The PDK used here is ASAP7 with modified .lib files: the timing, capacitance and power values were changed, while the .lef, .gds and wire RC files are unchanged. All results below are for the modified .lib, and differ from what the original PDK gives.

File: src/rtl/sa_skew_feeder_pkg.sv
// sa_pkg: shared array sizes, feeder FSM encoding and drain length for sa_skew_feeder
package sa_pkg;
  localparam int N = 4;
  localparam int DW = 16;
  typedef enum logic [1:0] {IDLE, STREAM, DRAIN, DONE} state_t;
  function automatic int drain_cycles(input int n);
    return 2 * n - 1;
  endfunction
  localparam int DRAIN_CYCLES = drain_cycles(N);
endpackage

File: src/rtl/sa_skew_feeder_if.sv
// sa_skew_feeder_if: K-step beat stream (in_valid/in_ready/in_last, in_a/in_b N lanes of DW bits); master drives beats, slave returns in_ready
interface sa_skew_feeder_if import sa_pkg::*; #(
  parameter int N = sa_pkg::N,
  parameter int DW = sa_pkg::DW
);
  logic          in_valid;
  logic          in_ready;
  logic          in_last;
  logic [N*DW-1:0] in_a;
  logic [N*DW-1:0] in_b;
  modport master(output in_valid, in_last, in_a, in_b, input in_ready);
  modport slave(input in_valid, in_last, in_a, in_b, output in_ready);
endinterface

File: src/rtl/sa_skew_feeder_skew_line.sv
// skew_line: DEPTH-stage zero-reset shift chain (clk, rst, d_i W bits in, q_o W bits out after DEPTH edges)
module skew_line #(
  parameter int DEPTH = 1,
  parameter int W = 1
) (
  input  logic         clk,
  input  logic         rst,
  input  logic [W-1:0] d_i,
  output logic [W-1:0] q_o
);
  logic [W-1:0] sr_q [DEPTH];
  always_ff @(posedge clk) begin
    if (rst) sr_q <= '{default: '0};
    else begin
      sr_q[0] <= d_i;
      for (int k = 1; k < DEPTH; k++) sr_q[k] <= sr_q[k-1];
    end
  end
  assign q_o = sr_q[DEPTH-1];
endmodule

File: src/rtl/sa_skew_feeder.sv
// sa_skew_feeder: diagonal-skew feeder for an NxN systolic array
// Ports: clk, rst (sync, active-high); s = beat stream slave; a_row_o/b_col_o skewed edge data;
// valid_o/clear_o per-lane strobes; done_o tile complete; busy_o streaming or draining.
// Optional macro SA_SKEW_FEEDER_KMAX_CHECK_EN adds kmax_err_o and forces last on the K_MAX-th beat.
module sa_skew_feeder import sa_pkg::*; #(
  parameter int N = sa_pkg::N,
  parameter int DW = sa_pkg::DW,
  parameter int K_MAX = 256
) (
  input  logic            clk,
  input  logic            rst,
  sa_skew_feeder_if.slave s,
  output logic [N*DW-1:0] a_row_o,
  output logic [N*DW-1:0] b_col_o,
  output logic [N-1:0]    valid_o,
  output logic [N-1:0]    clear_o,
  output logic            done_o,
  output logic            busy_o
`ifdef SA_SKEW_FEEDER_KMAX_CHECK_EN
  ,
  output logic            kmax_err_o
`endif
);
  localparam int CW = $clog2(drain_cycles(N));
  state_t        state_q;
  logic [CW-1:0] cnt_q;
  logic          acc, first, last;
  assign s.in_ready = state_q != DRAIN;
  assign acc = s.in_valid && s.in_ready;
  assign first = state_q == IDLE || state_q == DONE;
`ifdef SA_SKEW_FEEDER_KMAX_CHECK_EN
  localparam int BW = $clog2(K_MAX + 1);
  logic [BW-1:0] beats_q, beat_n;
  logic          err_q, force_last;
  assign beat_n = first ? BW'(1) : beats_q + 1'b1;
  assign force_last = beat_n == BW'(K_MAX);
  assign last = s.in_last || force_last;
  assign kmax_err_o = err_q;
  always_ff @(posedge clk) begin
    if (rst) begin
      beats_q <= '0;
      err_q <= 1'b0;
    end else if (acc) begin
      beats_q <= beat_n;
      err_q <= (!first && err_q) || (force_last && !s.in_last);
    end
  end
`else
  assign last = s.in_last;
`endif
  // The drain counter runs 2N-2..0 so done_o rises 2N-1 edges after the last beat.
  always_ff @(posedge clk) begin
    if (rst) begin
      state_q <= IDLE;
      cnt_q <= '0;
    end else if (acc) begin
      state_q <= last ? DRAIN : STREAM;
      cnt_q <= CW'(drain_cycles(N) - 1);
    end else if (state_q == DRAIN) begin
      state_q <= cnt_q == '0 ? DONE : DRAIN;
      cnt_q <= cnt_q - 1'b1;
    end
  end
  assign done_o = state_q == DONE;
  assign busy_o = state_q == STREAM || state_q == DRAIN;
  // Lane i carries {clear, valid, b, a}; bubbles inject all zeros.
  for (genvar i = 0; i < N; i++) begin : g_lane
    skew_line #(.DEPTH(i + 1), .W(2 * DW + 2)) u_line (
      .clk(clk),
      .rst(rst),
      .d_i(acc ? {first, 1'b1, s.in_b[i*DW +: DW], s.in_a[i*DW +: DW]} : '0),
      .q_o({clear_o[i], valid_o[i], b_col_o[i*DW +: DW], a_row_o[i*DW +: DW]})
    );
  end
endmodule

File: src/flat_wrapper.sv
// flat-port wrapper written by rule: the top's interface ports become plain ports
module sa_skew_feeder_flat import sa_pkg::*;
#(
  parameter int N = sa_pkg::N,
  parameter int DW = sa_pkg::DW,
  parameter int K_MAX = 256
)
  (clk, rst, a_row_o, b_col_o, valid_o, clear_o, done_o, busy_o, s_in_valid, s_in_last, s_in_a, s_in_b, s_in_ready);
  sa_skew_feeder_if #(.N(N), .DW(DW)) s_i ();
  input  logic clk;
  input  logic rst;
  output logic [N*DW-1:0] a_row_o;
  output logic [N*DW-1:0] b_col_o;
  output logic [N-1:0] valid_o;
  output logic [N-1:0] clear_o;
  output logic done_o;
  output logic busy_o;
  input wire logic [$bits(s_i.in_valid)-1:0] s_in_valid;
  input wire logic [$bits(s_i.in_last)-1:0] s_in_last;
  input wire logic [$bits(s_i.in_a)-1:0] s_in_a;
  input wire logic [$bits(s_i.in_b)-1:0] s_in_b;
  output wire logic [$bits(s_i.in_ready)-1:0] s_in_ready;
  assign s_i.in_valid = s_in_valid;
  assign s_i.in_last = s_in_last;
  assign s_i.in_a = s_in_a;
  assign s_i.in_b = s_in_b;
  assign s_in_ready = s_i.in_ready;
  sa_skew_feeder #(.N(N), .DW(DW), .K_MAX(K_MAX)) u_core (.clk(clk), .rst(rst), .s(s_i), .a_row_o(a_row_o), .b_col_o(b_col_o), .valid_o(valid_o), .clear_o(clear_o), .done_o(done_o), .busy_o(busy_o));
endmodule
File: config.mk
export PLATFORM = asap7
export DESIGN_NAME = sa_skew_feeder_flat
export DESIGN_NICKNAME = d
export VERILOG_FILES = /design/src/rtl/sa_skew_feeder_pkg.sv /design/src/rtl/sa_skew_feeder_if.sv /design/src/rtl/sa_skew_feeder_skew_line.sv /design/src/rtl/sa_skew_feeder.sv /design/src/flat_wrapper.sv
export SDC_FILE = /design/constraint.sdc
export NUM_CORES = 1
export LEC_CHECK = 0
export BC_NLDM_LIB_FILES = /design/modified/asap7sc7p5t_AO_RVT_FF_nldm_211120.lib /design/modified/asap7sc7p5t_INVBUF_RVT_FF_nldm_220122.lib /design/modified/asap7sc7p5t_OA_RVT_FF_nldm_211120.lib /design/modified/asap7sc7p5t_SIMPLE_RVT_FF_nldm_211120.lib /design/modified/asap7sc7p5t_SEQ_RVT_FF_nldm_220123.lib
export BUFFER_PORTS_ARGS = -buffer_cell BUFx2_ASAP7_75t_R
export CORE_MARGIN = 2.5
export CORE_UTILIZATION = 30
export CORNER = BC
export DETAILED_ROUTE_END_ITERATION = 16
export GPL_ROUTABILITY_DRIVEN = 0
export PLACE_DENSITY = 0.55
export SLEW_MARGIN = 30
export SYNTH_ARGS = -nofsm -noshare
export SYNTH_HDL_FRONTEND = slang
export SYNTH_SLANG_ARGS = --single-unit
File: constraint.sdc
# times in ps, capacitances in fF
create_clock -name clk -period 580 [get_ports clk]
set_input_delay 29 -clock clk [delete_from_list [all_inputs] [get_ports clk]]
set_output_delay 29 -clock clk [all_outputs]
set_load 0.5 [all_outputs]
File: asap7_excerpts/config.mk
# From asap7/config.mk (excerpt)
# A value set with ?= is a default, which the design's own settings replace.
export DONT_USE_CELLS          = *x1p*_ASAP7* *xp*_ASAP7*
export DONT_USE_CELLS          += SDF* ICG*
export IO_PLACER_H             ?= M4
export IO_PLACER_V             ?= M5
export MIN_ROUTING_LAYER       ?= M2
export MIN_CLK_ROUTING_LAYER   ?= M4
export MAX_ROUTING_LAYER       ?= M7
File: asap7_excerpts/tech.lef
# From asap7/lef/asap7_tech_1x_201209.lef (excerpt)
LAYER M1
  TYPE ROUTING ;
  DIRECTION VERTICAL ;
  PITCH 0.036 ;
  WIDTH 0.018 ;
END M1
LAYER M2
  TYPE ROUTING ;
  DIRECTION HORIZONTAL ;
  WIDTH 0.018 ;
  PITCH 0.045 0.036 ;
END M2
LAYER M3
  TYPE ROUTING ;
  DIRECTION VERTICAL ;
  PITCH 0.036 ;
  WIDTH 0.018 ;
END M3
LAYER M4
  TYPE ROUTING ;
  DIRECTION HORIZONTAL ;
  PITCH 0.048 ;
  WIDTH 0.024 ;
END M4
LAYER M5
  TYPE ROUTING ;
  DIRECTION VERTICAL ;
  PITCH 0.048 ;
  WIDTH 0.024 ;
END M5
LAYER M6
  TYPE ROUTING ;
  DIRECTION HORIZONTAL ;
  PITCH 0.064 ;
  WIDTH 0.032 ;
END M6
LAYER M7
  TYPE ROUTING ;
  DIRECTION VERTICAL ;
  PITCH 0.064 ;
  WIDTH 0.032 ;
  TYPE ROUTING ;
  DIRECTION VERTICAL ;
END M7
# From asap7/lef/asap7sc7p5t_28_R_1x_220121a.lef (excerpt)
SITE asap7sc7p5t
  CLASS CORE ;
  SIZE 0.054 BY 0.270 ;
END asap7sc7p5t
File: asap7_excerpts/setRC.tcl
# From asap7/setRC.tcl (excerpt)
# Resistance in kohm and capacitance in fF, per um of wire. Final timing uses extracted values instead.
set_layer_rc -layer M2 -resistance 4.62311E-02 -capacitance 1.84542E-01
set_layer_rc -layer M3 -resistance 3.63251E-02 -capacitance 1.53955E-01
set_layer_rc -layer M4 -resistance 2.03083E-02 -capacitance 1.89434E-01
set_layer_rc -layer M5 -resistance 1.93005E-02 -capacitance 1.71593E-01
set_layer_rc -layer M6 -resistance 1.18619E-02 -capacitance 1.76146E-01
set_layer_rc -layer M7 -resistance 1.25311E-02 -capacitance 1.47030E-01
set_wire_rc -signal -resistance 3.23151E-02 -capacitance 1.73323E-01
set_wire_rc -clock -resistance 5.13971E-02 -capacitance 1.44549E-01
File: asap7_excerpts/modified/cells.lib
/* modified .lib (not the original values) */
/* Excerpt of the modified library that the flow read. Cells: for some kinds of gate, the type with
   the most total area after synthesis (run 1). It also covers part of the worst setup path after
   synthesis (run 1). Delay tables are given for some arcs of that path, cut to the rows and columns
   near its slews and loads. Further tables are examples, with their first few index points only.
   Units and nominal conditions, the same in each file, are given once. Everything else is left out.
   */
/* /design/modified/asap7sc7p5t_AO_RVT_FF_nldm_211120.lib (modified) */
library (asap7sc7p5t_AO_RVT_FF_nldm_211120) {
  delay_model : table_lookup;
  capacitive_load_unit (1,ff);
  leakage_power_unit : "1pW";
  time_unit : "1ps";
  voltage_unit : "1V";
  nom_voltage : 0.77;
  lu_table_template (delay_template_7x7_x1) {
    variable_1 : input_net_transition;
    variable_2 : total_output_net_capacitance;
  }
  cell (AO21x1_ASAP7_75t_R) {
    area : 0.08748;
    leakage_power () {
      value : 147.627;
    }
    pin (Y) {
      direction : output;
      function : "(A1 * A2) + (B)";
      max_capacitance : 46.08;
      timing () {
        related_pin : "A1";
        timing_sense : positive_unate;
        timing_type : combinational;
        cell_rise (delay_template_7x7_x1) {
          index_1 ("5, 10");
          index_2 ("0.72, 1.44, 2.88");
          values ( \
            "18.7044, 22.1549, 28.3354", \
            "20.0362, 23.4924, 29.6646" \
          );
        }
      }
    }
    pin (A1) {
      direction : input;
      capacitance : 0.620008;
    }
    pin (A2) {
      direction : input;
      capacitance : 0.634173;
    }
    pin (B) {
      direction : input;
      capacitance : 0.634463;
    }
  }
}
/* /design/modified/asap7sc7p5t_INVBUF_RVT_FF_nldm_220122.lib (modified) */
library (asap7sc7p5t_INVBUF_RVT_FF_nldm_211120) {
  lu_table_template (delay_template_7x7_x1) {
    variable_1 : input_net_transition;
    variable_2 : total_output_net_capacitance;
  }
  cell (BUFx2_ASAP7_75t_R) {
    area : 0.0729;
    leakage_power () {
      value : 163.52;
    }
    pin (Y) {
      direction : output;
      function : "A";
      max_capacitance : 92.16;
    }
    pin (A) {
      direction : input;
      capacitance : 0.842481;
    }
  }
  cell (BUFx6f_ASAP7_75t_R) {
    area : 0.1458;
    pin (Y) {
      direction : output;
      function : "A";
      max_capacitance : 184.32;
      timing () {
        related_pin : "A";
        timing_sense : positive_unate;
        timing_type : combinational;
        cell_rise (delay_template_7x7_x1) {
          index_1 ("10, 20, 40, 80");
          index_2 ("5.76, 11.52, 23.04");
          values ( \
            "19.9345, 23.9531, 31.3954", \
            "23.4601, 27.4961, 34.9836", \
            "28.3193, 32.4564, 39.9412", \
            "34.6791, 38.9544, 46.4509" \
          );
        }
      }
    }
    pin (A) {
      direction : input;
      capacitance : 1.94641;
    }
  }
  cell (INVx1_ASAP7_75t_R) {
    area : 0.04374;
    leakage_power () {
      value : 38.4871;
    }
    pin (Y) {
      direction : output;
      function : "!A";
      max_capacitance : 46.08;
    }
    pin (A) {
      direction : input;
      capacitance : 0.758925;
    }
  }
  cell (INVx4_ASAP7_75t_R) {
    area : 0.08748;
    pin (Y) {
      direction : output;
      function : "!A";
      max_capacitance : 184.32;
      timing () {
        related_pin : "A";
        timing_sense : negative_unate;
        timing_type : combinational;
        cell_fall (delay_template_7x7_x1) {
          index_1 ("20, 40, 80, 160");
          index_2 ("2.88, 5.76");
          values ( \
            "7.2727, 10.1433", \
            "9.09987, 12.9778", \
            "11.2585, 16.376", \
            "13.4914, 20.3631" \
          );
        }
      }
    }
    pin (A) {
      direction : input;
      capacitance : 2.87856;
    }
  }
}
/* /design/modified/asap7sc7p5t_OA_RVT_FF_nldm_211120.lib (modified) */
library (asap7sc7p5t_OA_RVT_FF_nldm_211120) {
  lu_table_template (delay_template_7x7_x1) {
    variable_1 : input_net_transition;
    variable_2 : total_output_net_capacitance;
  }
  cell (OA21x2_ASAP7_75t_R) {
    area : 0.10206;
    leakage_power () {
      value : 221.395;
    }
    pin (Y) {
      direction : output;
      function : "(A1 * B) + (A2 * B)";
      max_capacitance : 92.16;
      timing () {
        related_pin : "A1";
        timing_sense : positive_unate;
        timing_type : combinational;
        cell_rise (delay_template_7x7_x1) {
          index_1 ("5, 10");
          index_2 ("1.44, 2.88, 5.76");
          values ( \
            "17.3581, 20.1666, 24.9774", \
            "18.9801, 21.7892, 26.5962" \
          );
        }
      }
    }
    pin (A1) {
      direction : input;
      capacitance : 0.884251;
    }
    pin (A2) {
      direction : input;
      capacitance : 0.927341;
    }
    pin (B) {
      direction : input;
      capacitance : 0.909939;
    }
  }
}
/* /design/modified/asap7sc7p5t_SIMPLE_RVT_FF_nldm_211120.lib (modified) */
library (asap7sc7p5t_SIMPLE_RVT_FF_nldm_250407) {
  lu_table_template (delay_template_7x7) {
    variable_1 : input_net_transition;
    variable_2 : total_output_net_capacitance;
  }
  power_lut_template (power_template_7x7) {
    variable_1 : input_transition_time;
    variable_2 : total_output_net_capacitance;
  }
  cell (AND2x2_ASAP7_75t_R) {
    area : 0.08748;
    cell_leakage_power : 136.17;
    leakage_power () {
      value : 136.17;
    }
    pin (Y) {
      direction : output;
      function : "(A * B)";
      max_capacitance : 92.16;
      timing () {
        related_pin : "B";
        timing_sense : positive_unate;
        timing_type : combinational;
        cell_rise (delay_template_7x7) {
          index_1 ("5, 10, 20");
          index_2 ("1.44, 2.88");
          values ( \
            "19.646, 23.0364", \
            "21.61, 24.9857", \
            "25.2099, 28.5838" \
          );
        }
      }
      internal_power () {
        related_pin : "B";
        rise_power (power_template_7x7) {
          index_1 ("5, 10, 20");
          index_2 ("1.44, 2.88");
          values ( \
            "0.444655, 0.459504", \
            "0.437931, 0.45091", \
            "0.42947, 0.437498" \
          );
        }
      }
    }
    pin (A) {
      direction : input;
      capacitance : 0.72953;
    }
    pin (B) {
      direction : input;
      capacitance : 0.744344;
    }
  }
  cell (NAND2x1_ASAP7_75t_R) {
    area : 0.08748;
    cell_leakage_power : 94.1994;
    leakage_power () {
      value : 94.1994;
    }
    pin (Y) {
      direction : output;
      function : "(!A) + (!B)";
      max_capacitance : 46.08;
    }
    pin (A) {
      direction : input;
      capacitance : 1.10056;
    }
    pin (B) {
      direction : input;
      capacitance : 1.10216;
    }
  }
  cell (NAND2x2_ASAP7_75t_R) {
    area : 0.1458;
    pin (Y) {
      direction : output;
      function : "(!A) + (!B)";
      max_capacitance : 92.16;
      timing () {
        related_pin : "A";
        timing_sense : negative_unate;
        timing_type : combinational;
        cell_rise (delay_template_7x7) {
          index_1 ("10, 20");
          index_2 ("2.88, 5.76");
          values ( \
            "15.361, 20.6819", \
            "19.7841, 25.3353" \
          );
        }
      }
    }
    pin (A) {
      direction : input;
      capacitance : 2.14107;
    }
    pin (B) {
      direction : input;
      capacitance : 2.2662;
    }
  }
  cell (NOR2x1_ASAP7_75t_R) {
    area : 0.08748;
    cell_leakage_power : 72.9379;
    leakage_power () {
      value : 72.9379;
    }
    pin (Y) {
      direction : output;
      function : "(!A * !B)";
      max_capacitance : 46.08;
      timing () {
        related_pin : "A";
        timing_sense : negative_unate;
        timing_type : combinational;
        cell_rise (delay_template_7x7) {
          index_1 ("5, 10");
          index_2 ("0.72, 1.44, 2.88");
          values ( \
            "11.2577, 14.392, 20.5223", \
            "13.2798, 16.5141, 22.6751" \
          );
        }
      }
      internal_power () {
        related_pin : "B";
        rise_power (power_template_7x7) {
          index_1 ("5, 10, 20");
          index_2 ("0.72, 1.44");
          values ( \
            "0.49536, 0.506808", \
            "0.482633, 0.492126", \
            "0.480383, 0.4852" \
          );
        }
      }
    }
    pin (A) {
      direction : input;
      capacitance : 1.18749;
    }
    pin (B) {
      direction : input;
      capacitance : 1.20357;
    }
  }
  cell (XNOR2x2_ASAP7_75t_R) {
    area : 0.16038;
    cell_leakage_power : 268.595;
    leakage_power () {
      value : 268.595;
    }
    pin (Y) {
      direction : output;
      function : "(A * B) + (!A * !B)";
      max_capacitance : 92.16;
      timing () {
        related_pin : "A";
        timing_sense : non_unate;
        timing_type : combinational;
        cell_rise (delay_template_7x7) {
          index_1 ("5, 10");
          index_2 ("1.44, 2.88, 5.76");
          values ( \
            "19.2838, 21.3925, 25.1784", \
            "20.3584, 22.4721, 26.2541" \
          );
        }
      }
    }
    pin (A) {
      direction : input;
      capacitance : 1.60172;
    }
    pin (B) {
      direction : input;
      capacitance : 1.50122;
    }
  }
}
/* /design/modified/asap7sc7p5t_SEQ_RVT_FF_nldm_220123.lib (modified) */
library (asap7sc7p5t_SEQ_RVT_FF_nldm_220123) {
  lu_table_template (delay_template_7x7) {
    variable_1 : input_net_transition;
    variable_2 : total_output_net_capacitance;
  }
  power_lut_template (passive_power_template_7x1) {
    variable_1 : input_transition_time;
  }
  cell (DFFHQNx1_ASAP7_75t_R) {
    area : 0.2916;
    leakage_power () {
      value : 191.386;
    }
    pin (QN) {
      direction : output;
      function : "IQN";
      max_capacitance : 46.08;
      timing () {
        related_pin : "CLK";
        timing_sense : non_unate;
        timing_type : rising_edge;
        cell_rise (delay_template_7x7) {
          index_1 ("5, 10");
          index_2 ("5.76, 11.52");
          values ( \
            "77.4743, 101.412", \
            "79.814, 103.771" \
          );
        }
      }
    }
    pin (CLK) {
      direction : input;
      capacitance : 0.756914;
      internal_power () {
        when : "(!D * !QN)";
        fall_power (passive_power_template_7x1) {
          index_1 ("5, 10, 20");
          values ( \
            "0.569352, 0.564756, 0.560666" \
          );
        }
      }
    }
    pin (D) {
      direction : input;
      capacitance : 0.900957;
    }
    ff (IQN,IQNN) {
      clocked_on : "CLK";
      next_state : "!D";
    }
  }
}
# results with the modified .lib
Word level (Yosys, flattened, before mapping)
Cells that the tools add are included.
{"block": "classes", "addsub": 1, "n_eq_ne": 4, "n_mux": 10, "bitwise_logic": 1, "reduce_logical": 8}
{"operator": "33-bit 2-to-1 mux", "count": 4}
{"operator": "2-bit 2-to-1 mux", "count": 3}
{"operator": "3-bit 2-to-1 mux", "count": 2}
{"operator": "2-bit equality test (second input constant)", "count": 2}
{"operator": "2-bit OR reduction", "count": 2}
{"operator": "3-bit zero test", "count": 1}
{"operator": "3-bit by 1-bit subtractor with 3-bit output (second input constant)", "count": 1}
{"operator": "2-bit by 1-bit equality test with 1-bit output (second input constant)", "count": 1}
{"operator": "2-bit zero test", "count": 1}
{"operator": "1-bit logical OR", "count": 2}
{"operator": "2-bit != test (second input constant)", "count": 1}
{"operator": "2-bit nonzero test", "count": 1}
{"operator": "1-bit logical AND", "count": 1}
{"operator": "1-bit 2-to-1 mux", "count": 1}
{"operator": "1-bit inverter", "count": 1}
{"block": "totals", "regBits": 345, "input_bits": 132, "output_inout_bits": 139, "wordCells": 41}

Depth between registers and ports, before layout
Gate-level depths: netlist (run 1).
{"block": "depth", "word_depth": 4, "ltp_mapped": 6, "mapped_depth_nobuf": 4}

By module
From an unflattened synthesis (run 1), not the netlist that was laid out.
{"block": "hier_totals", "cells_unflattened": 1148, "area_unflattened_um2": 175.033}
{"mod": "skew_line at u_core.g_lane[3].u_line", "n_inst": 1, "cells_per_inst": 355, "area_each_um2": 63.000, "seq_area_each_um2": 39.658}
{"mod": "skew_line at u_core.g_lane[2].u_line", "n_inst": 1, "cells_per_inst": 284, "area_each_um2": 45.373, "seq_area_each_um2": 29.743}
{"mod": "skew_line at u_core.g_lane[1].u_line", "n_inst": 1, "cells_per_inst": 212, "area_each_um2": 33.767, "seq_area_each_um2": 19.829}
{"mod": "sa_skew_feeder", "n_inst": 1, "cells_per_inst": 191, "area_each_um2": 17.890, "seq_area_each_um2": 1.458}
{"mod": "skew_line at u_core.g_lane[0].u_line", "n_inst": 1, "cells_per_inst": 106, "area_each_um2": 15.003, "seq_area_each_um2": 9.914}

Worst setup path after synthesis (run 1)
OpenSTA, ideal clock, no wires.
{"block": "synth_path", "kind": "reg2reg", "startpoint": "register u_core.state_q[1]", "endpoint": "register u_core.g_lane[3].u_line.sr_q[115] in the netlist's numbering", "setup_time_ps": 23.1, "arrival_ps": 227.7, "required_ps": 556.9, "setup_slack_ps": 329.2, "stages_incl_launch_ff": 7, "n_path_buf": 2, "synth_period_minus_slack_ps": 250.8, "path_cell_list": "DFFHQNx1 -> INVx4 -> NAND2x2 -> AND3x4 -> BUFx12f -> BUFx6f -> AND2x2"}
{"block": "synth_via", "elab_chain_cells": 4}
{"item": "from (decl)", "line": "sa_skew_feeder.sv:25", "text": "state_t state_q;"}
{"item": "from (signal assigned)", "line": "sa_skew_feeder.sv:57", "text": "state_q <= last ? DRAIN : STREAM;"}
{"item": "from (signal assigned)", "line": "sa_skew_feeder.sv:60", "text": "state_q <= cnt_q == '0 ? DONE : DRAIN;"}
{"item": "2-bit != test", "line": "sa_skew_feeder.sv:28", "text": "assign s.in_ready = state_q != DRAIN;"}
{"item": "via s_in_ready", "line": "flat_wrapper.sv:22", "text": "output wire logic [$bits(s_i.in_ready)-1:0] s_in_ready;"}
{"item": "1-bit logical AND", "line": "sa_skew_feeder.sv:29", "text": "assign acc = s.in_valid && s.in_ready;"}
{"item": "1-bit inverter (no line)"}
{"item": "2-bit OR reduction (no line)"}
{"item": "to (decl)", "line": "sa_skew_feeder_skew_line.sv:11", "text": "logic [W-1:0] sr_q [DEPTH];"}
The timed path passes the listed nets, and every way through them passes these cells.
A chain may end at the register's enable or synchronous reset.

Worst setup path after layout (run 1)
{"block": "layout_path", "startpoint": "register u_core.state_q[1]", "endpoint": "register u_core.g_lane[2].u_line.sr_q[93] in the netlist's numbering"}
{"block": "layout_via", "elab_chain_cells": 4}
{"item": "2-bit != test", "line": "sa_skew_feeder.sv:28"}
{"item": "1-bit logical AND", "line": "sa_skew_feeder.sv:29"}
{"item": "1-bit inverter (no line)"}
{"item": "2-bit OR reduction (no line)"}
{"item": "to (decl)", "line": "sa_skew_feeder_skew_line.sv:11"}
Every way passes these cells.

The excerpt's cells in the synthesized netlist (run 1)
{"cell_type": "DFFHQNx1", "count": 333, "area_um2": 97.103}
{"cell_type": "NOR2x1", "count": 200, "area_um2": 17.496}
{"cell_type": "AND2x2", "count": 112, "area_um2": 9.798}
{"cell_type": "BUFx2", "count": 117, "area_um2": 8.529}
{"cell_type": "INVx1", "count": 138, "area_um2": 6.036}
{"cell_type": "BUFx6f", "count": 7, "area_um2": 1.021}
{"cell_type": "AO21x1", "count": 4, "area_um2": 0.350}
{"cell_type": "NAND2x1", "count": 3, "area_um2": 0.262}
{"cell_type": "OA21x2", "count": 2, "area_um2": 0.204}
{"cell_type": "XNOR2x2", "count": 1, "area_um2": 0.160}
{"cell_type": "NAND2x2", "count": 1, "area_um2": 0.146}
{"cell_type": "INVx4", "count": 1, "area_um2": 0.087}
{"cell_type": "other types (9)", "count": 41, "area_um2": 5.686}
{"cell_type": "total", "count": 960, "area_um2": 146.879}

Cell delays on the worst setup path before layout (run 1)
OpenSTA, ideal clock, no wires.
{"block": "synth_path_start", "kind": "reg2reg", "launch_clock_arrival_ps": 0.0}
{"cell_type": "DFFHQNx1", "arc": "CLK -> QN", "edge_in_out": "rise -> rise", "in_slew_ps": 0.0, "fanout": 5, "load_fF": 6.37, "arc_delay_ps": 77.7}
{"cell_type": "INVx4", "arc": "A -> Y", "edge_in_out": "rise -> fall", "in_slew_ps": 68.1, "fanout": 3, "load_fF": 3.53, "arc_delay_ps": 11.7}
{"cell_type": "NAND2x2", "arc": "A -> Y", "edge_in_out": "fall -> rise", "in_slew_ps": 16.4, "fanout": 5, "load_fF": 4.60, "arc_delay_ps": 21.5}
{"cell_type": "AND3x4", "arc": "C -> Y", "edge_in_out": "rise -> rise", "in_slew_ps": 37.2, "fanout": 5, "load_fF": 7.17, "arc_delay_ps": 39.2}
{"cell_type": "BUFx12f", "arc": "A -> Y", "edge_in_out": "rise -> rise", "in_slew_ps": 23.4, "fanout": 10, "load_fF": 21.85, "arc_delay_ps": 29.2}
{"cell_type": "BUFx6f", "arc": "A -> Y", "edge_in_out": "rise -> rise", "in_slew_ps": 23.1, "fanout": 10, "load_fF": 8.09, "arc_delay_ps": 25.9}
{"cell_type": "AND2x2", "arc": "B -> Y", "edge_in_out": "rise -> rise", "in_slew_ps": 16.4, "fanout": 1, "load_fF": 0.90, "arc_delay_ps": 22.6}
{"block": "synth_path_end", "arrival_ps": 227.7, "required_ps": 556.9, "setup_slack_ps": 329.2}

# results with the modified .lib
==> results.json, run 1 <==
{
  "status": "completed",
  "vias_per_cell": 4.98,
  "cts.root.buffer_cell": "BUFx8",
  "track_usage_pct": 4.42,
  "area_delta_synth_final_pct": 39.9,
  "yosys_warnings": 1,
  "hpwlAfterDp_mm": 2.01,
  "grt_pass1_wl_mm": 4.14,
  "syn_inst": 960,
  "drt-total-wl_mm": 3.12,
  "layout_common_cells": "791 x BUFx2, 333 x DFFHQNx1, 200 x NOR2x1, 140 x INVx1, 112 x AND2x2",
  "cts-resized-gates": 0,
  "power.leakage_nw": 189,
  "required_ps": 669,
  "clk_pin_slew_worst_paths_ps": 30,
  "slew_violations": 0,
  "ios": 271,
  "hold_path_class": "primary input to flop",
  "ys_async_sr_fraction_pct": 0,
  "h-tree-depth": 1,
  "cts_buffer_depth": 3,
  "hold-worst-slack_ps": 7.95,
  "synth_ff_type": "DFFHQNx1",
  "clock_latency_ps": 104,
  "cts_setup_buffers": 0,
  "end_kind": "flop",
  "portBuffers": 270,
  "num_rows": 81,
  "hold_viol": 0,
  "die-area_um2": 736,
  "cp.arrival_ps": 474,
  "critPathKind": "flop to flop",
  "grt_pass1_vias": 7975,
  "dieHeight_um": 27.1,
  "drive_above_1_share_pct": 58.4,
  "setup-tns-final_ps": 0,
  "wl_m3_mm": 1.45,
  "tightest_slew_ps": 204,
  "fillers": 2061,
  "drc": 0,
  "grt_max_degree": 74,
  "start_util_pct": 30.4,
  "post-route-period-util_pct": 66.4,
  "rsz0062_at_grt": "false",
  "start_kind": "flop",
  "final_common_cell": "BUFx2",
  "drtPass1Iterations": 4,
  "wl_m4_um": 488,
  "cts_sinks": 333,
  "syn_nets": 1092,
  "yosysSeqAreaShare_pct": 66.1,
  "synth_cell_types": 21,
  "cts_inserted_buffers": 16,
  "path_max_fanout": 67,
  "fmax_ghz": 2.60,
  "overflow": 0,
  "layout_min_cycle_time_ps": 385,
  "drv_cap": 0,
  "finClkSkew_ps": 9.99,
  "wl_m2_um": 935,
  "drtAntennaViolNets": 0,
  "vdd_drop_max_v": 0.00495,
  "num_antenna_cells": 0,
  "cts_tree": "done",
  "coreArea_um2": 483,
  "seqCellArea_um2": 97.1,
  "multi_input_area_um2": 31.9,
  "relSlewSlack_pct": 36.2,
  "drt_iter0_drc": 204,
  "syn-cell-area_um2": 147,
  "ys_seq_elements": 333,
  "post_drt_wl_per_cell_um": 1.73,
  "synth_area_per_cell_um2": 0.153,
  "nets": 1767,
  "p_per_area_nw_per_um2": 7470,
  "via_count": 8996,
  "die_w_um": 27.1,
  "setup_viol": 0
}
## where the power goes
part	total (W)	internal, W	switching [W]
logic	0.000162	0.0000868	0.0000755
clock network	0.000664	0.000255	0.000409
registers	0.000709	0.000696	0.0000132
## flip-flops by register name, summed over array words and instances, names as in the netlist
| signal | flops |
|---|---|
| u_core.cnt_q | 3 |
| u_core.g_lane.u_line.q_o | 130 |
| u_core.g_lane.u_line.sr_q | 198 |
| u_core.state_q | 2 |
## kinds of logic (layout without fill, tap and decap cells)
family,after synthesis,after routing,share of synthesized area (%)
compound gates,10,10,0.695
xor+xnor,1,1,0.109
buf+inv,279,964,12.2
flops,333,333,66.1
simple gates,337,337,20.9
## layout make-up
class | instances | share of cell area, %
Timing Repair Buffer | 797 | 28.5
Clock inverter | 8 | 0.561
Multi-Input combinational cell | 348 | 15.5
Clock buffer | 20 | 2.91
Inverter | 139 | 2.98
Tap cell | 162 | 2.30
Sequential cell | 333 | 47.3
## metrics by stage
stage | util (%) | std cells | cell area, µm² | total power, W | worst slack [ps]
final | 42.5 | 1807 | 205 | 0.00154 | 195
after global routing | 42.5 | 1807 | 205 | 0.00158 | 185
after CTS | 38.6 | 1543 | 186 | 0.00151 | 212
after detailed placement | 33.2 | 1257 | 160 | 0.000826 | 196
after global placement | 33.2 | 1257 | 160 | 0.000825 | 202
after floorplan | - | 960 | 147 | 0.000801 | 329
## cells in the mapped netlist (2+ instances only)
library cell / number / area [µm²]
INVx1: 138 / 6.04
BUFx3: 3 / 0.262
BUFx12f: 3 / 0.787
NOR2x1: 200 / 17.5
NAND2x1: 3 / 0.262
AND2x2: 112 / 9.80
AO21x1: 4 / 0.350
BUFx2: 117 / 8.53
BUFx6f: 7 / 1.02
AND2x4: 18 / 2.62
DFFHQNx1: 333 / 97.1
OA21x2: 2 / 0.204
AND3x1: 2 / 0.175
BUFx4f: 10 / 1.17
AOI21x1: 2 / 0.233
## routing by layer
metal,up-vias,GRT usage (%)
M1,3975,-
M2,4393,7.08
M3,442,8.23
M4,184,4.09
M5,2,2.63
M6,0,0
M7,-,0
## critical path: stages (launching register included)
cell and delay (ps):
DFFHQNx1 89, INVx4 12, NAND2x2 24, AND3x4 81, BUFx6f 56, AND2x2 33
BUFx2 20
## path summary, 6_finish.rpt
path,startpoint,end,cells after the start,slack [ps]
worst max-delay path,u_core.state_q[1]$_SDFFE_PP0P_,u_core.g_lane[2].u_line.sr_q[93]$_SDFF_PP0_,6,195
worst min-delay path,s_in_b[22],u_core.g_lane[1].u_line.sr_q[56]$_SDFF_PP0_,6,8
worst max register to register,u_core.state_q[1]$_SDFFE_PP0P_,u_core.g_lane[2].u_line.sr_q[93]$_SDFF_PP0_,6,195
worst min register to register,u_core.g_lane[3].u_line.sr_q[130]$_SDFF_PP0_,u_core.g_lane[3].u_line.sr_q[96]$_SDFF_PP0_,1,49
## repair_timing
action                                 CTS  global route
setup endpoints to repair                0             0
endpoints found under the hold margin  201           190
hold buffers                           258           264
(Power assumes the default switching activity.)
==> run 2: changes to the inputs <==
--- a/config.mk
+++ b/config.mk
@@ -5,6 +5,7 @@
 export SDC_FILE = /design/constraint.sdc
 export NUM_CORES = 1
 export LEC_CHECK = 0
+export ABC_AREA = 1
 export BC_NLDM_LIB_FILES = /design/modified/asap7sc7p5t_AO_RVT_FF_nldm_211120.lib /design/modified/asap7sc7p5t_INVBUF_RVT_FF_nldm_220122.lib /design/modified/asap7sc7p5t_OA_RVT_FF_nldm_211120.lib /design/modified/asap7sc7p5t_SIMPLE_RVT_FF_nldm_211120.lib /design/modified/asap7sc7p5t_SEQ_RVT_FF_nldm_220123.lib
 export BUFFER_PORTS_ARGS = -buffer_cell BUFx2_ASAP7_75t_R
 export CORE_MARGIN = 2.5
==> constraint.sdc (replaced) <==
# times in ps, capacitances in fF
create_clock -name clk -period 405 [get_ports clk]
set_input_delay 20.25 -clock clk [delete_from_list [all_inputs] [get_ports clk]]
set_output_delay 20.25 -clock clk [all_outputs]
set_load 0.5 [all_outputs]
# results with the modified .lib
==> run 2 against run 1 <==
Compared with the run above: the flow now finishes with violations (hold timing); clock skew rose by 0.066 ps; combinational power up 52%; worst setup slack got worse by 130 ps; register-to-register slack got worse by 130 ps; cell area up 1.7%; global-route usage barely moved; count of clock-buffer cells in the layout shrank 2; critical endpoint is now u_core.g_lane[0].u_line.q_o[31]$_SDFF_PP0_; largest cell class unchanged; largest power group unchanged.
==> results.json, run 2 <==
{
  "cp.arrival_ps": 437,
  "slew_violations": 0,
  "setup-tns-final_ps": 0,
  "syn-cell-area_um2": 147,
  "clk_pin_slew_worst_paths_ps": 25,
  "required_ps": 504,
  "max_stage_delay_ps": 87,
  "dp_slack_ps": 92.2,
  "regMostFlops": "u_core.g_lane.u_line.sr_q",
  "p_per_area_nw_per_um2": 10300,
  "h-tree-depth": 1,
  "drv_cap": 0,
  "tightest_slew_ps": 230,
  "drtPass1Iterations": 3,
  "synth_cell_types": 18,
  "path_buf_inv": 4,
  "post_drt_wl_per_cell_um": 1.71,
  "area_delta_synth_final_pct": 42.6,
  "layout_common_cells": "842 x BUFx2, 333 x DFFHQNx1, 200 x NOR2x1, 143 x INVx1, 119 x AND2x2",
  "grt_pass1_wl_mm": 4.16,
  "yosys_warnings": 1,
  "via_count": 9192,
  "wl_m3_mm": 1.52,
  "drive_above_1_share_pct": 59.5,
  "wl_m2_mm": 1.02,
  "synth_ff_type": "DFFHQNx1",
  "regToRegSetupSlack_ps": 67,
  "setup_viol": 0,
  "yosys-top-cells-count": "333 x DFFHQNx1, 200 x NOR2x1, 143 x INVx1",
  "ys_async_sr_fraction_pct": 0,
  "layoutNonFillerInstCount": 1867,
  "synth.top_cells.by_area": "DFFHQNx1 66%, NOR2x1 12%, AND2x2 7.1%",
  "cts-resized-gates": 0,
  "ys_seq_elements": 333,
  "wl_m4_um": 396,
  "layout_min_cycle_time_ps": 338,
  "die_w_um": 27.1,
  "placed_cells": 1266,
  "hpwlAfterDp_mm": 2.01,
  "total_power_w": 0.00216,
  "drc": 0,
  "end_kind": "flop",
  "cpMaxStageDelayCell": "DFFHQNx1",
  "cts_inserted_buffers": 16,
  "drt-total-wl_mm": 3.19,
  "grt_max_degree": 69,
  "drtAntennaViolNets": 0,
  "power.leakage_nw": 192,
  "final_common_cell": "BUFx2",
  "clock_latency_ps": 104,
  "synth_top_area_share_pct": 66.2,
  "crit_family": "buffers and inverters",
  "setup_ws_ps": 67.4,
  "vdd_drop_max_v": 0.00720,
  "cts_buffer_depth": 3,
  "synth_most_common_cell": "DFFHQNx1",
  "path_max_fanout": 53,
  "hold_viol": 38,
  "hold-worst-slack_ps": -17.5,
  "start_util_pct": 30.4,
  "syn_nets": 1099,
  "rsz0062_at_grt": "false",
  "cts_setup_buffers": 0,
  "relSlewSlack_pct": 28.0,
  "overflow": 0,
  "cts.root.buffer_cell": "BUFx8",
  "synth_top_area_cell": "DFFHQNx1",
  "yosysSeqAreaShare_pct": 66.2,
  "nets": 1828,
  "fmax_ghz": 2.96,
  "num_rows": 81,
  "drt_iter0_drc": 127,
  "critPathKind": "flop to flop",
  "r2r_start": "u_core.state_q[0]$_SDFFE_PP0P_",
  "die-area_um2": 735,
  "crit_end": "u_core.g_lane[0].u_line.q_o[31]$_SDFF_PP0_",
  "worst-path-stages": 7,
  "syn_inst": 967,
  "portBuffers": 270,
  "reg2reg_to": "u_core.g_lane[0].u_line.q_o[31]$_SDFF_PP0_",
  "largest_reg_flops": 198,
  "vias_per_cell": 4.92,
  "crit_chain": "INVx3, OAI21x1, OR2x6, INVx4, BUFx6f, AND2x2, BUFx2",
  "coreArea_um2": 482,
  "post-route-period-util_pct": 83.4,
  "violations": "hold timing",
  "num_antenna_cells": 0,
  "status": "complete, but fails checks",
  "finClkSkew_ps": 10.1,
  "hold_path_class": "primary input to flop",
  "synth_area_per_cell_um2": 0.152,
  "cts_sinks": 333,
  "r2r_cells": 7,
  "track_usage_pct": 4.46,
  "grt_pass1_vias": 7794,
  "dieHeight_um": 27.1,
  "cts_tree": "done",
  "start_kind": "flop",
  "ios": 271,
  "crit_start": "u_core.state_q[0]$_SDFFE_PP0P_"
}
## run 2: worst register-to-register path, stage by stage, from the launching register on
cell and delay, ps:
DFFHQNx1 87, INVx3 12, OAI21x1 27, OR2x6 34, INVx4 14, BUFx6f 94
AND2x2 44, BUFx2 20
## run 2: through the flow
stage	area (µm²)	util, %
floorplan	147	-
detailed placement	160	33.3
CTS	186	38.6
global route	209	43.4
global placement	160	33.3
finish	209	43.4
## run 2: metal layers
| layer | GRT usage (%) | up-vias | share of wire [%] |
|---|---|---|---|
| M1 | - | 4092 | - |
| M2 | 7.67 | 4472 | 32 |
| M3 | 8.46 | 435 | 48 |
| M4 | 3.16 | 191 | 12 |
| M5 | 2.85 | 2 | 8.0 |
| M6 | 0 | 0 | 0 |
| M7 | 0 | - | 0 |
## run 2: cell families (layout without fill, tap and decap cells)
group | after synthesis | in the layout | share of synthesized area, %
buf+inv | 285 | 1023 | 12.2
xor+xnor | 3 | 3 | 0.328
simple gates | 338 | 338 | 20.6
compound gates | 8 | 8 | 0.606
flops | 333 | 333 | 66.2
## run 2: cell type report
cell class              instances  area (µm²)
well taps                     162        4.72
multi-input cells             349        31.6
flip-flops and latches        333        97.1
clock inverters                 9        1.01
repair buffers                851        62.8
fillers                      1995         273
clock buffers                  18        5.34
inverters                     145        6.42
## run 2: worst min-delay path by stage
| stage | start | end | slack (ps) | cells past startpoint |
|---|---|---|---|---|
| after floorplan | s_in_b[4] | u_core.g_lane[0].u_line.q_o[20]$_SDFF_PP0_ | 21 | 1 |
| after global placement | s_in_b[8] | u_core.g_lane[0].u_line.q_o[24]$_SDFF_PP0_ | 39 | 2 |
| after detailed placement | s_in_b[4] | u_core.g_lane[0].u_line.q_o[20]$_SDFF_PP0_ | 39 | 2 |
| after CTS | s_in_a[63] | u_core.g_lane[3].u_line.sr_q[117]$_SDFF_PP0_ | -75 | 2 |
| after global routing | s_in_a[61] | u_core.g_lane[3].u_line.sr_q[115]$_SDFF_PP0_ | -21 | 5 |
| final | s_in_a[23] | u_core.g_lane[1].u_line.sr_q[41]$_SDFF_PP0_ | -18 | 5 |
## run 2: repair_timing
item                                   4_1_cts  5_1_grt
setup endpoints to repair                    0        0
endpoints found under the hold margin      174      178
hold buffers                               261      312
## run 2: report_power, final
group	switching, W	internal [W]
clock network	0.000572	0.000328
logic	0.000114	0.000131
registers	0.0000185	0.000997
==> run 3: changes to the inputs <==
--- a/config.mk
+++ b/config.mk
@@ -5,7 +5,7 @@
 export SDC_FILE = /design/constraint.sdc
 export NUM_CORES = 1
 export LEC_CHECK = 0
-export ABC_AREA = 1
+export ABC_AREA = 0
 export BC_NLDM_LIB_FILES = /design/modified/asap7sc7p5t_AO_RVT_FF_nldm_211120.lib /design/modified/asap7sc7p5t_INVBUF_RVT_FF_nldm_220122.lib /design/modified/asap7sc7p5t_OA_RVT_FF_nldm_211120.lib /design/modified/asap7sc7p5t_SIMPLE_RVT_FF_nldm_211120.lib /design/modified/asap7sc7p5t_SEQ_RVT_FF_nldm_220123.lib
 export BUFFER_PORTS_ARGS = -buffer_cell BUFx2_ASAP7_75t_R
 export CORE_MARGIN = 2.5
==> constraint.sdc (replaced) <==
# times in ps, capacitances in fF
create_clock -name clk -period 330 [get_ports clk]
set_input_delay 16.5 -clock clk [delete_from_list [all_inputs] [get_ports clk]]
set_output_delay 16.5 -clock clk [all_outputs]
set_load 0.5 [all_outputs]
# results with the modified .lib
==> run 3 against run 2 <==
Compared with the run above: the run still ends with hold timing unresolved; sequential share of layout area down 0.17 points; maximum frequency up 6.6%; core utilization up 0.054 points; routed wire length up 1.4%; combinational power up 24%; sequential power up 23%; clock power up 20%; flip-flop and latch count unchanged; worst setup slack worse by 54 ps; die area up 0.13%; cell area up 0.37%; first-iteration DRC count down 20%; largest cell class unchanged.
==> results.json, run 3 (synthesized netlist as in run 1, its figures left out) <==
{
  "vias_per_cell": 4.98,
  "cts_sinks": 333,
  "nets": 1826,
  "hpwlAfterDp_mm": 2.04,
  "overflow": 0,
  "r2r_cells": 6,
  "setup_viol": 0,
  "crit_chain": "INVx4, NAND2x2, AND3x4, BUFx3, AND2x2, BUFx2",
  "vdd_drop_max_v": 0.0119,
  "area_delta_synth_final_pct": 42.9,
  "cts_buffer_depth": 3,
  "p_per_area_nw_per_um2": 12500,
  "max_stage_delay_ps": 90,
  "drt-total-wl_mm": 3.24,
  "cts_inserted_buffers": 16,
  "violations": "hold timing",
  "grt_max_degree": 74,
  "start_util_pct": 30.4,
  "whs_path_depth": 4,
  "grt_pass1_wl_mm": 4.26,
  "grt_pass1_vias": 8046,
  "rsz0062_at_grt": "false",
  "drv_cap": 0,
  "seqCellArea_um2": 97.1,
  "wl_m4_um": 502,
  "start_kind": "flop",
  "via_count": 9301,
  "multi_input_area_um2": 31.9,
  "fin_area_um2": 210,
  "placed_cells": 1262,
  "cp.arrival_ps": 404,
  "hold_path_class": "primary input to flop",
  "regMostFlops": "u_core.g_lane.u_line.sr_q",
  "die-area_um2": 736,
  "power.leakage_nw": 194,
  "wl_m3_mm": 1.50,
  "path_max_fanout": 20,
  "layout_common_cells": "843 x BUFx2, 333 x DFFHQNx1, 200 x NOR2x1, 141 x INVx1, 112 x AND2x2",
  "status": "complete, but fails checks",
  "required_ps": 417,
  "fmax_ghz": 3.16,
  "hold_viol": 38,
  "holdPathEnd": "u_core.g_lane[2].u_line.sr_q[98]$_SDFF_PP0_",
  "wl_m2_um": 979,
  "num_antenna_cells": 0,
  "track_usage_pct": 4.58,
  "cts.root.buffer_cell": "BUFx8",
  "drive_above_1_share_pct": 59.7,
  "relSlewSlack_pct": 48.1,
  "cpMaxStageDelayCell": "DFFHQNx1",
  "clk_pin_slew_worst_paths_ps": 27,
  "critPathKind": "flop to flop",
  "cts_tree": "done",
  "num_rows": 81,
  "tightest_slew_ps": 166,
  "slew_violations": 0,
  "min_from": "s_in_b[46]",
  "portBuffers": 270,
  "post-route-period-util_pct": 96.0,
  "drtAntennaViolNets": 0,
  "post_drt_wl_per_cell_um": 1.74,
  "cts-resized-gates": 0,
  "hold-worst-slack_ps": -35.9,
  "setup-tns-final_ps": 0,
  "dieHeight_um": 27.1,
  "layout_min_cycle_time_ps": 317,
  "layoutNonFillerInstCount": 1866,
  "die_w_um": 27.1,
  "drtPass1Iterations": 4,
  "total_power_w": 0.00263,
  "coreArea_um2": 483,
  "finClkSkew_ps": 10.1,
  "ios": 271,
  "regToRegSetupSlack_ps": 13,
  "end_kind": "flop",
  "clock_latency_ps": 103,
  "reg2reg_to": "u_core.g_lane[1].u_line.sr_q[53]$_SDFF_PP0_",
  "h-tree-depth": 1,
  "largest_reg_flops": 198,
  "drt_iter0_drc": 102,
  "r2r_start": "u_core.state_q[1]$_SDFFE_PP0P_",
  "place_area_um2": 161,
  "final_common_cell": "BUFx2",
  "drc": 0,
  "fillers": 2020
}
==> run 3: changes by cell type in the layout (fill, tap and decap cells not counted), sizes merged, moves of 2 or more <==
| cell | before | now |
|---|---|---|
| NAND2 | 6 | 4 |
| BUF | 869 | 873 |
| OAI21 | 3 | 0 |
| AO21 | 0 | 4 |
| AND2 | 128 | 130 |
| XOR2 | 3 | 0 |
| INV | 153 | 148 |
==> run 3: metal layers <==
layer  global-route usage [%]  vias up  share of wire, %
M1                          -     4093                 -
M2                       7.67     4543                30
M3                       8.51      490                46
M4                       3.79      175                15
M5                       2.82        0               7.8
M6                          0        0                 0
M7                          0        -                 0
==> run 3: cell type report <==
type | count | area share, %
clock buffers | 17 | 2.39
clock inverters | 11 | 0.591
inverters | 139 | 2.92
multi-input cells | 348 | 15.2
flip-flops and latches | 333 | 46.3
well taps | 162 | 2.25
repair buffers | 856 | 30.4
==> run 3: report_power, final <==
group / leakage [nW] / internal (W) / total, W / switching (W)
clock: 10.2 / 0.000380 / 0.00108 / 0.000698
combinational: 114 / 0.000164 / 0.000304 / 0.000140
sequential: 69.3 / 0.00122 / 0.00125 / 0.0000234
==> run 3: how the worst max path moves through the flow <==
stage / startpoint / end / slack [ps] / depth (start not counted)
after global routing: u_core.state_q[1]$_SDFFE_PP0P_ / u_core.g_lane[2].u_line.sr_q[70]$_SDFF_PP0_ / 6 / 6
after CTS: u_core.state_q[1]$_SDFFE_PP0P_ / u_core.g_lane[2].u_line.sr_q[82]$_SDFF_PP0_ / 25 / 6
after floorplan: u_core.state_q[1]$_SDFFE_PP0P_ / u_core.g_lane[3].u_line.sr_q[115]$_SDFF_PP0_ / 79 / 6
after detailed placement: u_core.state_q[1]$_SDFFE_PP0P_ / u_core.g_lane[2].u_line.sr_q[78]$_SDFF_PP0_ / 45 / 5
after global placement: u_core.state_q[1]$_SDFFE_PP0P_ / u_core.g_lane[2].u_line.sr_q[73]$_SDFF_PP0_ / 49 / 5
final: u_core.state_q[1]$_SDFFE_PP0P_ / u_core.g_lane[1].u_line.sr_q[53]$_SDFF_PP0_ / 13 / 6
==> run 3: timing repair <==
item / CTS / global route
hold buffers: 261 / 313
endpoints found under the hold margin: 257 / 225
setup buffers: 0 / 0
==> run 3: worst max-delay path, delay by kind of cell, from the launching register on <==
kind	cells	cell delay, ps
buf+inv	3	82
flops	1	90
simple gates	3	111
==> run 3: stage by stage <==
step | setup slack (ps) | util, % | hold WS, ps
2_1_floorplan | 79.2 | - | 18.3
3_3_place_gp | 49.4 | 33.3 | 37.7
3_5_place_dp | 44.6 | 33.3 | 37.9
4_1_cts | 25.1 | 38.5 | -76.8
5_1_grt | 6.24 | 43.4 | -40.0
6_report | 13.3 | 43.4 | -35.9
